**config.mk**
```make
export PLATFORM = ihp-sg13g2
export DESIGN_NAME = exec_unit
export DESIGN_NICKNAME = d
export VERILOG_FILES = /design/src/rtl/exec_pkg.sv /design/src/rtl/exec_unit_alu_shift.sv /design/src/rtl/exec_unit.sv
export SDC_FILE = /design/constraint.sdc
export NUM_CORES = 1
export LEC_CHECK = 0
export BUFFER_PORTS_ARGS = -buffer_cell sg13g2_buf_2
export CAP_MARGIN = 20
export CORE_AREA = 20 20 151 154
export DETAILED_ROUTE_END_ITERATION = 8
export DIE_AREA = 0 0 171 174
export PLACE_DENSITY = 0.77
export SETUP_SLACK_MARGIN = 0.15
export SYNTH_ARGS = -nofsm -noshare
export SYNTH_HDL_FRONTEND = slang
export SYNTH_SLANG_ARGS = --single-unit
```
**constraint.sdc**
```tcl
create_clock -name clk -period 2.44 [get_ports clk]
set_input_delay 0.122 -clock clk [delete_from_list [all_inputs] [get_ports clk]]
set_output_delay 0.122 -clock clk [all_outputs]
set_load 0.005 [all_outputs]
```
**src/rtl/exec_pkg.sv**
```systemverilog
// Shared types for the exec_unit slice: operation/shift encodings, FSM states, default width.
package exec_pkg;
    localparam int DEFAULT_DW = 16;

    typedef enum logic [1:0] {OP_ADD = 2'b00, OP_SUB = 2'b01, OP_AND = 2'b10, OP_MVN = 2'b11} op_e;
    typedef enum logic [1:0] {SH_NONE = 2'b00, SH_LSL1 = 2'b01, SH_LSR1 = 2'b10, SH_ASR1 = 2'b11} shift_e;
    typedef enum logic [2:0] {ST_IDLE = 3'd0, ST_READ_A = 3'd1, ST_READ_B = 3'd2,
                              ST_EXEC = 3'd3, ST_WB = 3'd4} state_e;
endpackage

```
**src/rtl/exec_unit_alu_shift.sv**
```systemverilog
// Combinational barrel-of-one shifter on B, ALU and (with EXEC_STATUS_FLAGS_EN) {N,Z,V} flags.
module alu_shift
    import exec_pkg::*;
#(
    parameter int DW = DEFAULT_DW
) (
    input  logic [DW-1:0] a,
    input  logic [DW-1:0] b,
    input  op_e           op,
    input  shift_e        shift,
`ifdef EXEC_STATUS_FLAGS_EN
    output logic [2:0]    flags,
`endif
    output logic [DW-1:0] y
);
    logic [DW-1:0] b_sh;

    always_comb begin
        b_sh = b;
        case (shift)
            SH_NONE: b_sh = b;
            SH_LSL1: b_sh = {b[DW-2:0], 1'b0};
            SH_LSR1: b_sh = {1'b0, b[DW-1:1]};
            SH_ASR1: b_sh = {b[DW-1], b[DW-1:1]};
            default: b_sh = b;
        endcase
    end

    always_comb begin
        y = '0;
        case (op)
            OP_ADD:  y = a + b_sh;
            OP_SUB:  y = a - b_sh;
            OP_AND:  y = a & b_sh;
            OP_MVN:  y = ~b_sh;
            default: y = '0;
        endcase
    end

`ifdef EXEC_STATUS_FLAGS_EN
    logic v;
    // Overflow: operands agree in sign (after negation for SUB) but the result does not.
    always_comb begin
        v = 1'b0;
        case (op)
            OP_ADD:  v = (a[DW-1] == b_sh[DW-1]) && (y[DW-1] != a[DW-1]);
            OP_SUB:  v = (a[DW-1] != b_sh[DW-1]) && (y[DW-1] != a[DW-1]);
            default: v = 1'b0;
        endcase
    end
    assign flags = {y[DW-1], (y == '0), v};
`endif
endmodule

```
**src/rtl/exec_unit.sv**
```systemverilog
// Multi-cycle register-file execute unit: read A, read B, execute, write back.
// Optional status flags enabled by defining EXEC_STATUS_FLAGS_EN.
module exec_unit
    import exec_pkg::*;
#(
    parameter int DW = DEFAULT_DW
) (
    input  logic          clk,
    input  logic          rst_n,
    input  logic          start,
    input  logic [1:0]    op,
    input  logic [1:0]    shift,
    input  logic [2:0]    rn,
    input  logic [2:0]    rm,
    input  logic [2:0]    rd,
    output logic [2:0]    rf_readnum,
    input  logic [DW-1:0] rf_data_out,
    output logic          rf_write,
    output logic [2:0]    rf_writenum,
    output logic [DW-1:0] rf_data_in,
    output logic          busy,
    output logic          done,
    output logic [DW-1:0] result,
    output logic [2:0]    status
);
    localparam logic [2:0] IDLE   = ST_IDLE;
    localparam logic [2:0] READ_A = ST_READ_A;
    localparam logic [2:0] READ_B = ST_READ_B;
    localparam logic [2:0] EXEC   = ST_EXEC;
    localparam logic [2:0] WB     = ST_WB;

    logic [2:0]    state;
    op_e           op_q;
    shift_e        shift_q;
    logic [2:0]    rn_q, rm_q, rd_q;
    logic [DW-1:0] a_q, b_q, c_q;
    logic [DW-1:0] alu_y;

`ifdef EXEC_STATUS_FLAGS_EN
    logic [2:0] alu_flags;
    logic [2:0] status_q;
`endif

    alu_shift #(.DW(DW)) u_alu (
        .a     (a_q),
        .b     (b_q),
        .op    (op_q),
        .shift (shift_q),
`ifdef EXEC_STATUS_FLAGS_EN
        .flags (alu_flags),
`endif
        .y     (alu_y)
    );

    always_ff @(posedge clk or negedge rst_n) begin
        if (!rst_n) begin
            state   <= IDLE;
            op_q    <= OP_ADD;
            shift_q <= SH_NONE;
            rn_q    <= '0;
            rm_q    <= '0;
            rd_q    <= '0;
            a_q     <= '0;
            b_q     <= '0;
            c_q     <= '0;
        end else begin
            case (state)
                IDLE: if (start) begin
                    op_q    <= op_e'(op);
                    shift_q <= shift_e'(shift);
                    rn_q    <= rn;
                    rm_q    <= rm;
                    rd_q    <= rd;
                    state   <= READ_A;
                end
                READ_A: begin
                    a_q   <= rf_data_out;
                    state <= READ_B;
                end
                READ_B: begin
                    b_q   <= rf_data_out;
                    state <= EXEC;
                end
                EXEC: begin
                    c_q   <= alu_y;
                    state <= WB;
                end
                WB:      state <= IDLE;
                default: state <= IDLE;
            endcase
        end
    end

`ifdef EXEC_STATUS_FLAGS_EN
    always_ff @(posedge clk or negedge rst_n) begin
        if (!rst_n)             status_q <= '0;
        else if (state == EXEC) status_q <= alu_flags;
    end
    assign status = status_q;
`else
    assign status = 3'b000;
`endif

    // Outputs decode from state so an async reset clears them without waiting for a clock.
    assign busy        = (state != IDLE);
    assign done        = (state == WB);
    assign rf_write    = done;
    assign rf_writenum = done ? rd_q : 3'd0;
    assign rf_data_in  = done ? c_q : '0;
    assign rf_readnum  = (state == READ_A) ? rn_q : (state == READ_B) ? rm_q : 3'd0;
    assign result      = c_q;
endmodule

```
**ihp-sg13g2_excerpts/config.mk**
```make
# Excerpt of ihp-sg13g2/config.mk
# A value set with ?= is a default, which the design's own settings replace.
export DONT_USE_CELLS += \
sg13g2_lgcp_1 \
sg13g2_sighold \
sg13g2_slgcp_1 \
sg13g2_dfrbp_2
export CORE_MARGIN ?= 17.5
export PLACE_DENSITY ?= 0.65
export MIN_ROUTING_LAYER    ?= Metal2
export MAX_ROUTING_LAYER    ?= Metal5
```
**ihp-sg13g2_excerpts/tech.lef**
```lef
# Excerpt of ihp-sg13g2/lef/sg13g2_tech.lef
LAYER Metal2
  TYPE ROUTING ;
  DIRECTION VERTICAL ;
  PITCH 0.48 ;
  WIDTH 0.20 ;
END Metal2
LAYER Metal3
  TYPE ROUTING ;
  DIRECTION HORIZONTAL ;
  PITCH 0.42 ;
  WIDTH 0.20 ;
END Metal3
LAYER Metal4
  TYPE ROUTING ;
  DIRECTION VERTICAL ;
  PITCH 0.48 ;
  WIDTH 0.20 ;
END Metal4
LAYER Metal5
  TYPE ROUTING ;
  DIRECTION HORIZONTAL ;
  PITCH 0.42 ;
  WIDTH 0.20 ;
END Metal5
# Excerpt of ihp-sg13g2/lef/sg13g2_stdcell.lef
SITE CoreSite
  CLASS CORE ;
  SIZE 0.48 BY 3.78 ;
END CoreSite
```
**ihp-sg13g2_excerpts/setRC.tcl**
```tcl
# Excerpt of ihp-sg13g2/setRC.tcl
# Resistance in kohm and capacitance in pF, per um of wire. Final timing uses extracted values instead.
set_layer_rc -layer Metal2 -resistance 2.53519E-03 -capacitance 1.69121E-04
set_layer_rc -layer Metal3 -resistance 1.54329E-03 -capacitance 1.82832E-04
set_layer_rc -layer Metal4 -resistance 6.31424E-04 -capacitance 1.66454E-04
set_layer_rc -layer Metal5 -resistance 6.84051E-04 -capacitance 8.57431E-05
set_wire_rc -signal -resistance 2.07259E-03 -capacitance 1.73072E-04
set_wire_rc -clock -resistance 2.48603E-03 -capacitance 1.44812E-04
```
**ihp-sg13g2_excerpts/cells.lib**
```liberty
/* An excerpt, not the whole library; the values are those that the flow read. It holds, for a
   selection of cell families, the type with the most instances after synthesis (run 1). Some cells
   of the worst setup path after synthesis (run 1) are included. Delay tables are given for some
   arcs of that path, cut to the rows and columns near its slews and loads. Of an arc's conditions,
   only those that set its delay on the path are kept. Further tables are examples, with their first
   few index points only. Other cells, attributes and tables are omitted. */
/* ihp-sg13g2/lib/sg13g2_stdcell_typ_1p20V_25C.lib */
library (sg13g2_stdcell_typ_1p20V_25C) {
  delay_model : table_lookup;
  capacitive_load_unit (1,pf);
  leakage_power_unit : "1pW";
  time_unit : "1ns";
  voltage_unit : "1V";
  nom_temperature : 25;
  nom_voltage : 1.2;
  operating_conditions (sg13g2_stdcell_typ_1p20V_25C) {
    process : 1;
    temperature : 25;
    voltage : 1.2;
  }
  power_lut_template (POWER_7x7ds1) {
    variable_1 : input_transition_time;
    variable_2 : total_output_net_capacitance;
  }
  lu_table_template (TIMING_DELAY_7x7ds1) {
    variable_1 : input_net_transition;
    variable_2 : total_output_net_capacitance;
  }
  power_lut_template (passive_POWER_7x1ds1) {
    variable_1 : input_transition_time;
  }
  cell (sg13g2_dfrbpq_1) {
    area : 48.9888;
    cell_leakage_power : 510.516;
    pin (Q) {
      direction : "output";
      function : "IQ";
      timing () {
        related_pin : "CLK";
        timing_sense : non_unate;
        timing_type : rising_edge;
        cell_rise (TIMING_DELAY_7x7ds1) {
          index_1 ("0.0186, 0.0966");
          index_2 ("0.001, 0.0234, 0.039");
          values ( \
            "0.156312, 0.221556, 0.264872", \
            "0.193883, 0.259702, 0.303134" \
          );
        }
      }
    }
    pin (CLK) {
      direction : "input";
      capacitance : 0.00276968;
      rise_capacitance : 0.00296935;
      fall_capacitance : 0.00253673;
      internal_power () {
        rise_power (passive_POWER_7x1ds1) {
          index_1 ("0.0186, 0.0966");
          values ( \
            "0.0110468, 0.0106605" \
          );
        }
      }
    }
    pin (D) {
      direction : "input";
      capacitance : 0.00141962;
      rise_capacitance : 0.00140953;
      fall_capacitance : 0.00142972;
    }
    pin (RESET_B) {
      direction : "input";
      capacitance : 0.00508666;
      rise_capacitance : 0.00509659;
      fall_capacitance : 0.00507838;
    }
    ff (IQ,IQN) {
      clear : "RESET_B'";
      clocked_on : "CLK";
      next_state : "D";
    }
  }
  cell (sg13g2_mux2_1) {
    area : 18.144;
    pin (X) {
      direction : "output";
      function : "(!S*A0)+(S*A1)";
      timing () {
        related_pin : "S";
        timing_sense : negative_unate;
        timing_type : combinational;
        when : "(A0 * !A1)";
        cell_fall (TIMING_DELAY_7x7ds1) {
          index_1 ("0.0186, 0.0966, 0.174");
          index_2 ("0.001, 0.0234, 0.039");
          values ( \
            "0.138607, 0.204684, 0.240811", \
            "0.171992, 0.237997, 0.274246", \
            "0.193266, 0.259153, 0.295551" \
          );
        }
      }
    }
    pin (A0) {
      direction : "input";
      capacitance : 0.00278055;
      rise_capacitance : 0.00282301;
      fall_capacitance : 0.00273808;
    }
    pin (A1) {
      direction : "input";
      capacitance : 0.00288461;
      rise_capacitance : 0.0029269;
      fall_capacitance : 0.00284232;
    }
    pin (S) {
      direction : "input";
      capacitance : 0.00505031;
      rise_capacitance : 0.00509659;
      fall_capacitance : 0.00500403;
    }
  }
  cell (sg13g2_nand2_1) {
    area : 7.2576;
    cell_leakage_power : 81.2456;
    pin (Y) {
      direction : "output";
      function : "!(A*B)";
    }
    pin (A) {
      direction : "input";
      capacitance : 0.00288593;
      rise_capacitance : 0.00292764;
      fall_capacitance : 0.00284422;
    }
    pin (B) {
      direction : "input";
      capacitance : 0.00297812;
      rise_capacitance : 0.00309603;
      fall_capacitance : 0.0028602;
    }
  }
  cell (sg13g2_nor3_2) {
    area : 16.3296;
    pin (Y) {
      direction : "output";
      function : "!(A+B+C)";
      timing () {
        related_pin : "B";
        timing_sense : negative_unate;
        timing_type : combinational;
        cell_rise (TIMING_DELAY_7x7ds1) {
          index_1 ("0.0186, 0.0966");
          index_2 ("0.001, 0.0468");
          values ( \
            "0.0646975, 0.269395", \
            "0.0892436, 0.298488" \
          );
        }
      }
    }
    pin (A) {
      direction : "input";
      capacitance : 0.00575969;
      rise_capacitance : 0.00569391;
      fall_capacitance : 0.00582547;
    }
    pin (B) {
      direction : "input";
      capacitance : 0.0057518;
      rise_capacitance : 0.00575015;
      fall_capacitance : 0.00575344;
    }
    pin (C) {
      direction : "input";
      capacitance : 0.00557185;
      rise_capacitance : 0.00574315;
      fall_capacitance : 0.00540054;
    }
  }
  cell (sg13g2_o21ai_1) {
    area : 9.072;
    cell_leakage_power : 126.64;
    pin (Y) {
      direction : "output";
      function : "!((A1+A2)*B1)";
      timing () {
        related_pin : "A1";
        timing_sense : negative_unate;
        timing_type : combinational;
        cell_rise (TIMING_DELAY_7x7ds1) {
          index_1 ("0.0186, 0.0966");
          index_2 ("0.001, 0.0234");
          values ( \
            "0.0668415, 0.223627", \
            "0.0953483, 0.256032" \
          );
        }
      }
      internal_power () {
        related_pin : "B1";
        rise_power (POWER_7x7ds1) {
          index_1 ("0.0186, 0.0966");
          index_2 ("0.001, 0.0234, 0.039");
          values ( \
            "0.00172614, 0.00224959, 0.00224182", \
            "0.00156982, 0.00200902, 0.00204874" \
          );
        }
      }
    }
    pin (A1) {
      direction : "input";
      capacitance : 0.00337155;
      rise_capacitance : 0.00346418;
      fall_capacitance : 0.00327892;
    }
    pin (A2) {
      direction : "input";
      capacitance : 0.0033406;
      rise_capacitance : 0.00352754;
      fall_capacitance : 0.00315366;
    }
    pin (B1) {
      direction : "input";
      capacitance : 0.00320963;
      rise_capacitance : 0.00329962;
      fall_capacitance : 0.00311964;
    }
  }
  cell (sg13g2_or3_1) {
    area : 12.7008;
    pin (X) {
      direction : "output";
      function : "(A+B+C)";
      timing () {
        related_pin : "B";
        timing_sense : positive_unate;
        timing_type : combinational;
        cell_rise (TIMING_DELAY_7x7ds1) {
          index_1 ("0.0966, 0.174, 0.3294");
          index_2 ("0.001, 0.0234, 0.039");
          values ( \
            "0.100845, 0.168181, 0.211721", \
            "0.126526, 0.195142, 0.23864", \
            "0.163857, 0.234807, 0.278529" \
          );
        }
      }
    }
    pin (A) {
      direction : "input";
      capacitance : 0.00259423;
      rise_capacitance : 0.00260481;
      fall_capacitance : 0.00258366;
    }
    pin (B) {
      direction : "input";
      capacitance : 0.00252763;
      rise_capacitance : 0.00256438;
      fall_capacitance : 0.00249088;
    }
    pin (C) {
      direction : "input";
      capacitance : 0.00240308;
      rise_capacitance : 0.00249939;
      fall_capacitance : 0.00230678;
    }
  }
}
```
**After elaboration in Yosys (flattened, before gate mapping)**

Cells that the tools add are included.

- $add $sub $neg: 2
- Eq/ne operators: 11
- Muxes and demuxes: 8
- Bitwise logic cells: 2
- Reductions and logical operators: 5

Operators by type and width:

| cell | number |
|---|---|
| $pmux 16 s4 | 2 |
| $add 16x16->16 | 1 |
| $and 16x16->16 | 1 |
| $mux 16 | 1 |
| $not 16->16 | 1 |
| $sub 16x16->16 | 1 |
| $mux 3 | 4 |
| $pmux 3 s4 | 1 |
| $eq 2x2->1 const B | 4 |
| $eq 3x2->1 const B | 2 |
| $eq 2x1->1 const B | 2 |
| $logic_not 2->1 | 2 |
| $eq 3x1->1 const B | 1 |
| $eq 3x3->1 const B | 1 |
| $logic_not 3->1 | 1 |
| $reduce_bool 3->1 | 1 |
| $ne 2x2->1 const B | 1 |
| $reduce_and 2->1 | 1 |

- Register bits: 64
- Bits of input ports: 32
- Output and inout port bits: 44
- Word-level logic and storage cells: 37

**Depth between registers and ports, before layout**

Gate-level depths: netlist (run 1).

- Depth in word-level cells: 4
- Depth in mapped cells: 18

**Hierarchy**

From an unflattened synthesis (run 1), not the netlist that was laid out.

- Cells, all modules: 750
- Area, all modules: 10579.0 um^2

Modules (own cells, without submodules):

| module | times used | cells an instance | area an instance (um^2) |
|---|---|---|---|
| alu_shift | 1 | 569 | 5725.6 |
| exec_unit | 1 | 181 | 4853.4 |

**Worst setup path before layout (run 1)**

No wires, ideal clock.

- Path kind: reg2reg
- Start: register shift_q[0]
- End: register c_q[15] (netlist: result[15])
- Setup time: 0.127 ns
- Arrival: 2.311 ns
- Data required time: 2.313 ns
- Setup slack: 0.002 ns
- Stages on the path, launching flop included: 16
- Path buffers: 1
- Cells stage by stage: dfrbpq_1 mux2_1 or3_1 a221oi_1 buf_8 a21oi_2 nor3_2 o21ai_1 a221oi_1 or3_1 a21oi_2 nor4_2 nor3_1 o21ai_1 mux2_1 o21ai_1

- Word-level cells in the longest chain between the ends: 4
- Elaborated cells between the ends (all ways): 10

Ends and longest elaborated chain:

| element | RTL line | text |
|---|---|---|
| from (decl) | exec_unit.sv:34 | `shift_e shift_q;` |
| from (signal assigned) | exec_unit.sv:70 | `shift_q <= shift_e'(shift);` |
| $eq 2x2->1 (tied with other cells) | exec_unit_alu_shift.sv:20 | `case (shift)` |
| $pmux 16 s4 * | exec_unit_alu_shift.sv:20 |  |
| $sub 16x16->16 (tied with other cells) | exec_unit_alu_shift.sv:33 | `OP_SUB: y = a - b_sh;` |
| $pmux 16 s4 * | exec_unit_alu_shift.sv:31 | `case (op)` |
| to (signal assigned) | exec_unit.sv:85 | `c_q <= alu_y;` |
| to (decl) | exec_unit.sv:36 | `logic [DW-1:0] a_q, b_q, c_q;` |

Every way passes the cells marked *; elsewhere a longest branch is shown, timed or not.
A chain may end at the register's enable or synchronous reset.

**Final worst setup path (run 1)**

- Start: register shift_q[0]
- End: register c_q[3] (netlist: result[3])

Same word-level chain as after synthesis.

**The excerpt's cells in the synthesized netlist (run 1)**

Cells by type:

| library cell | number | total area (um^2) |
|---|---|---|
| o21ai_1 | 72 | 653.2 |
| nand2_1 | 66 | 479.0 |
| dfrbpq_1 | 64 | 3135.3 |
| mux2_1 | 52 | 943.5 |
| or3_1 | 6 | 76.2 |
| nor3_2 | 3 | 49.0 |
| types not in the excerpt (28) | 354 | 3499.3 |
| all cells | 617 | 8835.5 |

**Cell delays on the worst setup path before layout (run 1)**

No wires, ideal clock.

- Path kind: reg2reg
- Launch clock arrival: 0.0000 ns

Arcs:

| library cell | arc | edge in and out | input slew (ns) | load (pF) | arc delay (ns) | output arrival (ns) |
|---|---|---|---|---|---|---|
| dfrbpq_1 | CLK -> Q | rise -> rise | 0.0000 | 0.0189 | 0.1994 | 0.1994 |
| mux2_1 | S -> X | rise -> fall | 0.0859 | 0.0023 | 0.1712 | 0.3706 |
| or3_1 | C -> X | fall -> fall | 0.0340 | 0.0030 | 0.1248 | 0.4955 |
| a221oi_1 | B2 -> Y | fall -> rise | 0.0342 | 0.0112 | 0.2042 | 0.6997 |
| buf_8 | A -> X | rise -> rise | 0.2077 | 0.0316 | 0.1386 | 0.8384 |
| a21oi_2 | A1 -> Y | rise -> fall | 0.0377 | 0.0058 | 0.0533 | 0.8917 |
| nor3_2 | B -> Y | fall -> rise | 0.0416 | 0.0299 | 0.2020 | 1.0937 |
| o21ai_1 | A1 -> Y | rise -> fall | 0.2216 | 0.0029 | 0.1072 | 1.2010 |
| a221oi_1 | B1 -> Y | fall -> rise | 0.0613 | 0.0161 | 0.2465 | 1.4474 |
| or3_1 | B -> X | rise -> rise | 0.2675 | 0.0058 | 0.1639 | 1.6113 |
| a21oi_2 | A1 -> Y | rise -> fall | 0.0422 | 0.0057 | 0.0550 | 1.6663 |
| nor4_2 | B -> Y | fall -> rise | 0.0408 | 0.0095 | 0.1646 | 1.8309 |
| nor3_1 | B -> Y | rise -> fall | 0.1451 | 0.0032 | 0.0732 | 1.9041 |
| o21ai_1 | A2 -> Y | fall -> rise | 0.0463 | 0.0108 | 0.1386 | 2.0427 |
| mux2_1 | S -> X | rise -> fall | 0.1439 | 0.0033 | 0.1917 | 2.2344 |
| o21ai_1 | A1 -> Y | fall -> rise | 0.0366 | 0.0014 | 0.0763 | 2.3107 |

- Arrival: 2.3107 ns
- Data required time: 2.3131 ns
- Setup slack: 0.0024 ns

==> run_results.csv, run 1 <==
group,metric,value,unit
critical_path,path_delay_family,"buffers and inverters",
critical_path,critPathBufInv,24,
global_routing,grt_pass1_wl,31200,microns
detailed_routing,drtPass1Iterations,4,
placed_design,gp_congestion,0.531,
sta,worst_slew_pin_slew,0.587,ns
sta,setup_violations,8,
critical_path,crit_path_end_kind,"register",
placed_design,portBuffers,72,
cts,h-tree-depth,4,
die,row_count,34,
sta,finalMaxSlewViolations,0,
yosys,ys_types,34,
layout,n_antenna_cell,0,
yosys,yosysWarningCount,1,
critical_path,cp_common_cell,"buf_2",
detailed_routing,detailroute.via_count,5408,
sta,final.setup.tns,-1.27,ns
layout,n_fill_cell,796,
layout,drive_gt1_frac,0.192,
yosys,synth.cell_area,8840,sq um
sta,rsz0062_at_grt,"true",
detailed_routing,viasPerCell,6.30,
sta,drv_fanout,1,
detailed_routing,routed.top_layer,"Metal5",
cts,clk_pin_slew_worst_paths,0.04,ns
die,die_w,171,microns
critical_path,crit_arrival,2.93,ns
run,maxCapViolCount,0,
global_routing,grt_pass1_vias,4996,
yosys,yosysSeqAreaShare,0.355,
critical_path,cp.required,2.65,ns
detailed_routing,drc,0,
global_routing,grt_max_degree,17,
die,die_area,29800,sq um
sta,finalCriticalPeriod,2.72,ns
detailed_routing,dr.first_iter.drc_count,474,
detailed_routing,wire_per_inst,25.2,microns
die,core_area,16800,sq um
placed_design,dpl.hpwl,14700,microns
sta,relSlewSlack,0.766,
cts,clockBufferDepth,2,
critical_path,worst_r2r_path_depth,31,
detailed_routing,route.metal3.wl,9440,microns
critical_path,max_stage_delay,0.20,ns
critical_path,r2r_start,"shift_q[0]",
sta,finalHoldViolCount,0,
die,initial_core_util,0.527,
detailed_routing,drt.antenna.violating_nets,0,
sta,fin_crit_sh,1.11,
critical_path,cpMaxStageDelayCell,"dfrbpq_2",
critical_path,crit_type,"register to register",
global_routing,grt.total_usage,0.0902,
die,pin_count,76,
critical_path,worstSetupStartpointType,"register",
detailed_routing,route.metal4.wl,1900,microns
global_routing,antenna_found_initial,0,
die,fp.dieH,174,microns
cts,cts_buffers,17,
die,num_tap_cells,0,
run_status,status,"finished, violations left",
layout,nets,878,
cts,clockRootBuffer,"buf_4",
layout,area_delta_synth_final,29.9,%
cts,cts_sinks,64,
yosys,synth-seq-cells,64,
yosys,syn_inst,617,
critical_path,r2r_setup_slack,-0.28,ns
yosys,syn_avg_cell_area,14.3,sq um
cts,clock_latency,0.34,ns
sta,fmax,368,MHz
critical_path,r2r-end,"result[3]",
sta,fin_skew,0.00601,ns
critical_path,critPathMaxFanout,5,
hold_path,min_path_type,"primary input to async pin",
detailed_routing,drt_wl_total,21700,microns
cts,cts_tree,"built",
yosys,synth_flop_cell,"dfrbpq_1",
sta,final.setup.worst_slack,-0.278,ns
run_status,violations,"fanout limit, setup timing",
detailed_routing,wl_metal2,10300,microns
global_routing,grt_overflow,0,
-- final cells by class --
class                      instances  area [sq um]  share of cell area
tie                                3          21.8             0.00190
timing repair buffer             261          2500               0.218
multi-input combinational        473          5170               0.451
sequential                        64          3140               0.274
clock buffer                      32           501              0.0436
inverter                          26           142              0.0123
-- synthesized netlist by cell type, types with 8 or more instances --
cell type / instances / share of area
nand3_1: 11 / 0.011
or2_1: 10 / 0.010
nor3_1: 16 / 0.016
a22oi_1: 17 / 0.021
and2_1: 26 / 0.027
nor2_1: 35 / 0.029
nor2b_1: 8 / 0.0082
a21o_1: 16 / 0.023
nand2_1: 66 / 0.054
inv_1: 26 / 0.016
dfrbpq_1: 64 / 0.35
xnor2_1: 30 / 0.049
a221oi_1: 12 / 0.020
mux2_1: 52 / 0.11
nand2b_1: 21 / 0.022
a21oi_1: 46 / 0.047
buf_1: 40 / 0.033
o21ai_1: 72 / 0.074
-- worst max-delay path by stage --
stage,depth (start not counted),endpoint,start
after floorplan,16,result[15],b_q[2]
after global placement,17,result[15],shift_q[0]
after detailed placement,15,result[15],shift_q[0]
after CTS,18,result[12],shift_q[0]
after global routing,31,result[3],shift_q[0]
final,31,result[3],shift_q[0]
-- per-stage QoR --
step	cell area, sq um	util	setup slack (ns)	instances	hold WS, ns
6_report	11500	0.684	-0.278	859	0.179
2_1_floorplan	8860	-	0.0407	619	0.218
5_1_grt	11500	0.684	-0.363	859	0.164
3_3_place_gp	9760	0.582	0.00958	733	0.286
3_5_place_dp	9760	0.582	-0.0619	733	0.288
4_1_cts	11100	0.659	-0.00651	832	0.170
-- cell usage in the layout (no fill, tap or decap), drive strengths merged, types with 3 or more instances in the layout --
| cell | n |
|---|---|
| buf | 263 |
| o21ai | 72 |
| nand2 | 69 |
| dfrbpq | 64 |
| mux2 | 52 |
| a21oi | 49 |
| nor2 | 35 |
| xnor2 | 30 |
| dlygate4sd3 | 30 |
| and2 | 26 |
| inv | 26 |
| nand2b | 21 |
| nor3 | 19 |
| a22oi | 17 |
| a21o | 16 |
| a221oi | 12 |
| nand3 | 11 |
| or2 | 10 |
| nor2b | 8 |
| or3 | 6 |
| xor2 | 5 |
| nor4 | 5 |
| and3 | 3 |
| tielo | 3 |
-- sequential cells by signal (all words and copies together), names as in the netlist --
register	flops
result	16
b_q	16
a_q	16
state	3
rm_q	3
shift_q	2
rn_q	3
rd_q	3
op_q	2
-- metal layers --
metal | global-route usage | up-vias
Metal1 | - | 2643
Metal4 | 0.00914 | 10
Metal5 | 0 | -
Metal3 | 0.142 | 322
Metal2 | 0.218 | 2433
-- timing repair --
item,in CTS,in global routing
resized for setup,10,49
gates cloned,0,0
setup buffers,37,27
hold buffers,30,0
hold endpoints to repair,46,0
endpoints found under the setup margin,7,9
pin swaps,17,40
-- cell families after synthesis --
| kind of cell | count (synthesis) | synth area share |
|---|---|---|
| xor gates and xnor gates | 35 | 0.0575 |
| buffers and inverters | 79 | 0.0706 |
| and+or+nand+nor | 220 | 0.220 |
| muxes | 52 | 0.107 |
| DFF | 64 | 0.355 |
| other | 1 | 0.000821 |
| AOI/OAI and AO/OA | 166 | 0.190 |
Power of run 1 is left out: the tool's default activity adds up to more than one toggle a clock period on the data nets, which glitch-free logic cannot reach.
==> inputs of run 2 (changes only) <==
--- a/config.mk
+++ b/config.mk
@@ -5,12 +5,13 @@
 export SDC_FILE = /design/constraint.sdc
 export NUM_CORES = 1
 export LEC_CHECK = 0
+export ABC_AREA = 1
 export BUFFER_PORTS_ARGS = -buffer_cell sg13g2_buf_2
 export CAP_MARGIN = 20
-export CORE_AREA = 20 20 151 154
+export CORE_AREA = 20 20 141 144
 export DETAILED_ROUTE_END_ITERATION = 8
-export DIE_AREA = 0 0 171 174
-export PLACE_DENSITY = 0.77
+export DIE_AREA = 0 0 161 164
+export PLACE_DENSITY = 0.78
 export SETUP_SLACK_MARGIN = 0.15
 export SYNTH_ARGS = -nofsm -noshare
 export SYNTH_HDL_FRONTEND = slang
==> run 2 against run 1 <==
Against the previous run: the flow still finishes with violations (fanout limit, setup timing); non-clock buffer count decreased by 82; clock skew fell by 0.00070 ns; critical path depth shrank 7; critical endpoint is now result[15].
==> run_results.csv, run 2 <==
group,metric,value,unit
global_routing,grt_pass1_wl,24700,microns
cts,h-tree-depth,4,
detailed_routing,drtPass1Iterations,5,
critical_path,crit_path_end_kind,"register",
global_routing,grt_pass1_vias,4058,
sta,finalCriticalPeriod,2.51,ns
yosys,synth.top_cell.area_share,0.420,
layout,n_antenna_cell,0,
yosys,syn_avg_cell_area,13.7,sq um
layout,area_delta_synth_final,26.5,%
sta,drv_fanout,1,
cts,clk_pin_slew_worst_paths,0.03,ns
yosys,synth.area.top_cells,"dfrbpq_1, nand2_1, nor2_1",
cts,cts_tree,"built",
yosys,yosysWarningCount,1,
sta,fmax,399,MHz
global_routing,antenna_found_initial,0,
yosys,yosys-top-cells-count,"inv_1, nand2_1, dfrbpq_1, nor2_1, o21ai_1",
critical_path,cpMaxStageDelayCell,"dfrbpq_2",
die,die_w,161,microns
hold_path,min_path_type,"register to register",
die,fp.dieH,164,microns
placed_design,portBuffers,72,
global_routing,grt_overflow,0,
layout,nets,752,
critical_path,crit_type,"register to register",
placed_design,dpl.hpwl,12100,microns
layout,final_common_cell,"buf_2",
die,num_tap_cells,0,
cts,cts_buffers,17,
global_routing,grt_max_degree,17,
placed_design,placed_area,8180,sq um
critical_path,max_stage_delay,0.23,ns
critical_path,crit_chain,"nor2_2 > buf_2 > a221oi_1 > nand3b_1 > buf_2 > buf_1 > nand2_2 > xnor2_1 > nand2_2 > nor2b_2 > nand2_2 > nand2_2 > nand3_1 > nand2_1 > nand3_1 > nand2_1 > nand3_1 > nand2_2 > nand3_1 > nand2_2 > nand2_2 > nand2_2 > nand3_1 > a21oi_2",
sta,worst_slew_pin_slew,0.390,ns
sta,finalHoldViolCount,0,
critical_path,cp_common_cell,"nand2_2",
run,maxCapViolCount,0,
yosys,synth_flop_cell,"dfrbpq_1",
run_status,status,"finished, violations left",
sta,relSlewSlack,0.845,
sta,setup_violations,3,
critical_path,worstSetupStartpointType,"register",
yosys,ys_types,28,
critical_path,crit_arrival,2.72,ns
sta,final.setup.worst_slack,-0.0670,ns
detailed_routing,dr.first_iter.drc_count,316,
cts,clock_latency,0.33,ns
die,row_count,32,
layout,mostFrequentLayoutCells,"buf_2, inv_1, buf_1",
detailed_routing,viasPerCell,5.86,
sta,finalMaxSlewViolations,0,
yosys,yosysMostFrequentCell,"inv_1",
yosys,yosysTopAreaCell,"dfrbpq_1",
detailed_routing,drt.antenna.violating_nets,0,
yosys,syn_inst,545,
sta,holdWs,0.296,ns
yosys,yosysSeqAreaShare,0.420,
cts,cts_sinks,64,
global_routing,grt.total_usage,0.0814,
run_status,violations,"fanout limit, setup timing",
die,initial_core_util,0.512,
cts,clockRootBuffer,"buf_4",
sta,fin_crit_sh,1.03,
critical_path,critPathMaxFanout,7,
yosys,synth-seq-cells,64,
die,die_area,26400,sq um
detailed_routing,wire_per_inst,22.3,microns
die,core_area,14600,sq um
cts,clockBufferDepth,2,
detailed_routing,detailroute.via_count,4205,
sta,rsz0062_at_grt,"true",
layout,stdcell_area,9440,sq um
yosys,synth.cell_area,7460,sq um
detailed_routing,drc,0,
detailed_routing,drt_wl_total,16000,microns
die,pin_count,76,
layout,drive_gt1_frac,0.208,
placed_design,gp_congestion,0.498,
sta,fin_skew,0.00531,ns
critical_path,cp.required,2.65,ns
-- run 2: changes by cell type after synthesis, moves of 10 or more --
cell and delta:
nor3_1 +13, nor2_1 +25, nand2_1 +11, inv_1 +53
mux2_1 -32, a21o_1 -16, o21ai_1 -35, a21oi_1 -18
nand2b_1 -11, nand2_2 +11, and2_1 -20, or2_1 -10
buf_1 -18, xnor2_1 -11
-- run 2: what timing repair did --
item                                    4_1_cts  5_1_grt
endpoints found under the setup margin        4        5
hold buffers                                 31        0
resized for setup                             5       27
hold endpoints to repair                     47        0
gates cloned                                  0        0
setup buffers                                19       17
pin swaps                                    15       23
-- run 2: path summary, 6_finish.rpt --
check                      startpoint  depth (start not counted)    endpoint  slack (ns)
max                        shift_q[1]                         24  result[15]       -0.07
min                           rm_q[2]                          2     rm_q[2]        0.30
max reg2reg                shift_q[1]                         24  result[15]       -0.07
min reg2reg                   rm_q[2]                          2     rm_q[2]        0.30
max in group asynchronous       rst_n                          5     b_q[13]        1.34
min in group asynchronous       rst_n                          2   result[2]        0.34
-- run 2: kinds of logic after synthesis --
kind of cell    count (synthesis)  share of synthesized area
simple gates                  240                      0.270
buf+inv                       105                     0.0909
compound gates                 96                      0.132
flops                          64                      0.420
mux                            20                     0.0486
xor+xnor                       19                     0.0370
other cells                     1                   0.000973
-- run 2: critical path, delay by kind of cell, from the launching register on --
family,cells,cell delay [ns]
DFF,1,0.23
AOI/OAI and AO/OA,2,0.28
buffers and inverters,3,0.30
xor gates and xnor gates,1,0.12
and+or+nand+nor,18,1.45
-- run 2: per-layer routing --
layer   track usage  up-vias  wire (microns)
Metal1            -     2167               -
Metal5            0        -              12
Metal4     0.000176        2             864
Metal2        0.210     1863            8190
Metal3        0.127      173            6980
-- run 2: area by class of cell --
| type | count | area, sq um |
|---|---|---|
| Inverter | 80 | 445 |
| Timing Repair Buffer | 179 | 1720 |
| Sequential cell | 64 | 3140 |
| Tie cell | 3 | 21.8 |
| Clock buffer | 17 | 392 |
| Fill cell | 735 | 5130 |
| Multi-Input combinational cell | 375 | 3720 |
-- run 2: metrics by stage --
step                setup slack (ns)  TNS, ns  cells   util
floorplan                      0.166        0    547      -
global placement              0.0543        0    634  0.562
detailed placement           -0.0481  -0.0823    634  0.562
CTS                           0.0403        0    701  0.634
global route                  -0.248   -0.802    718  0.648
finish                       -0.0670   -0.143    718  0.648
Power of run 2 is left out for the same reason.
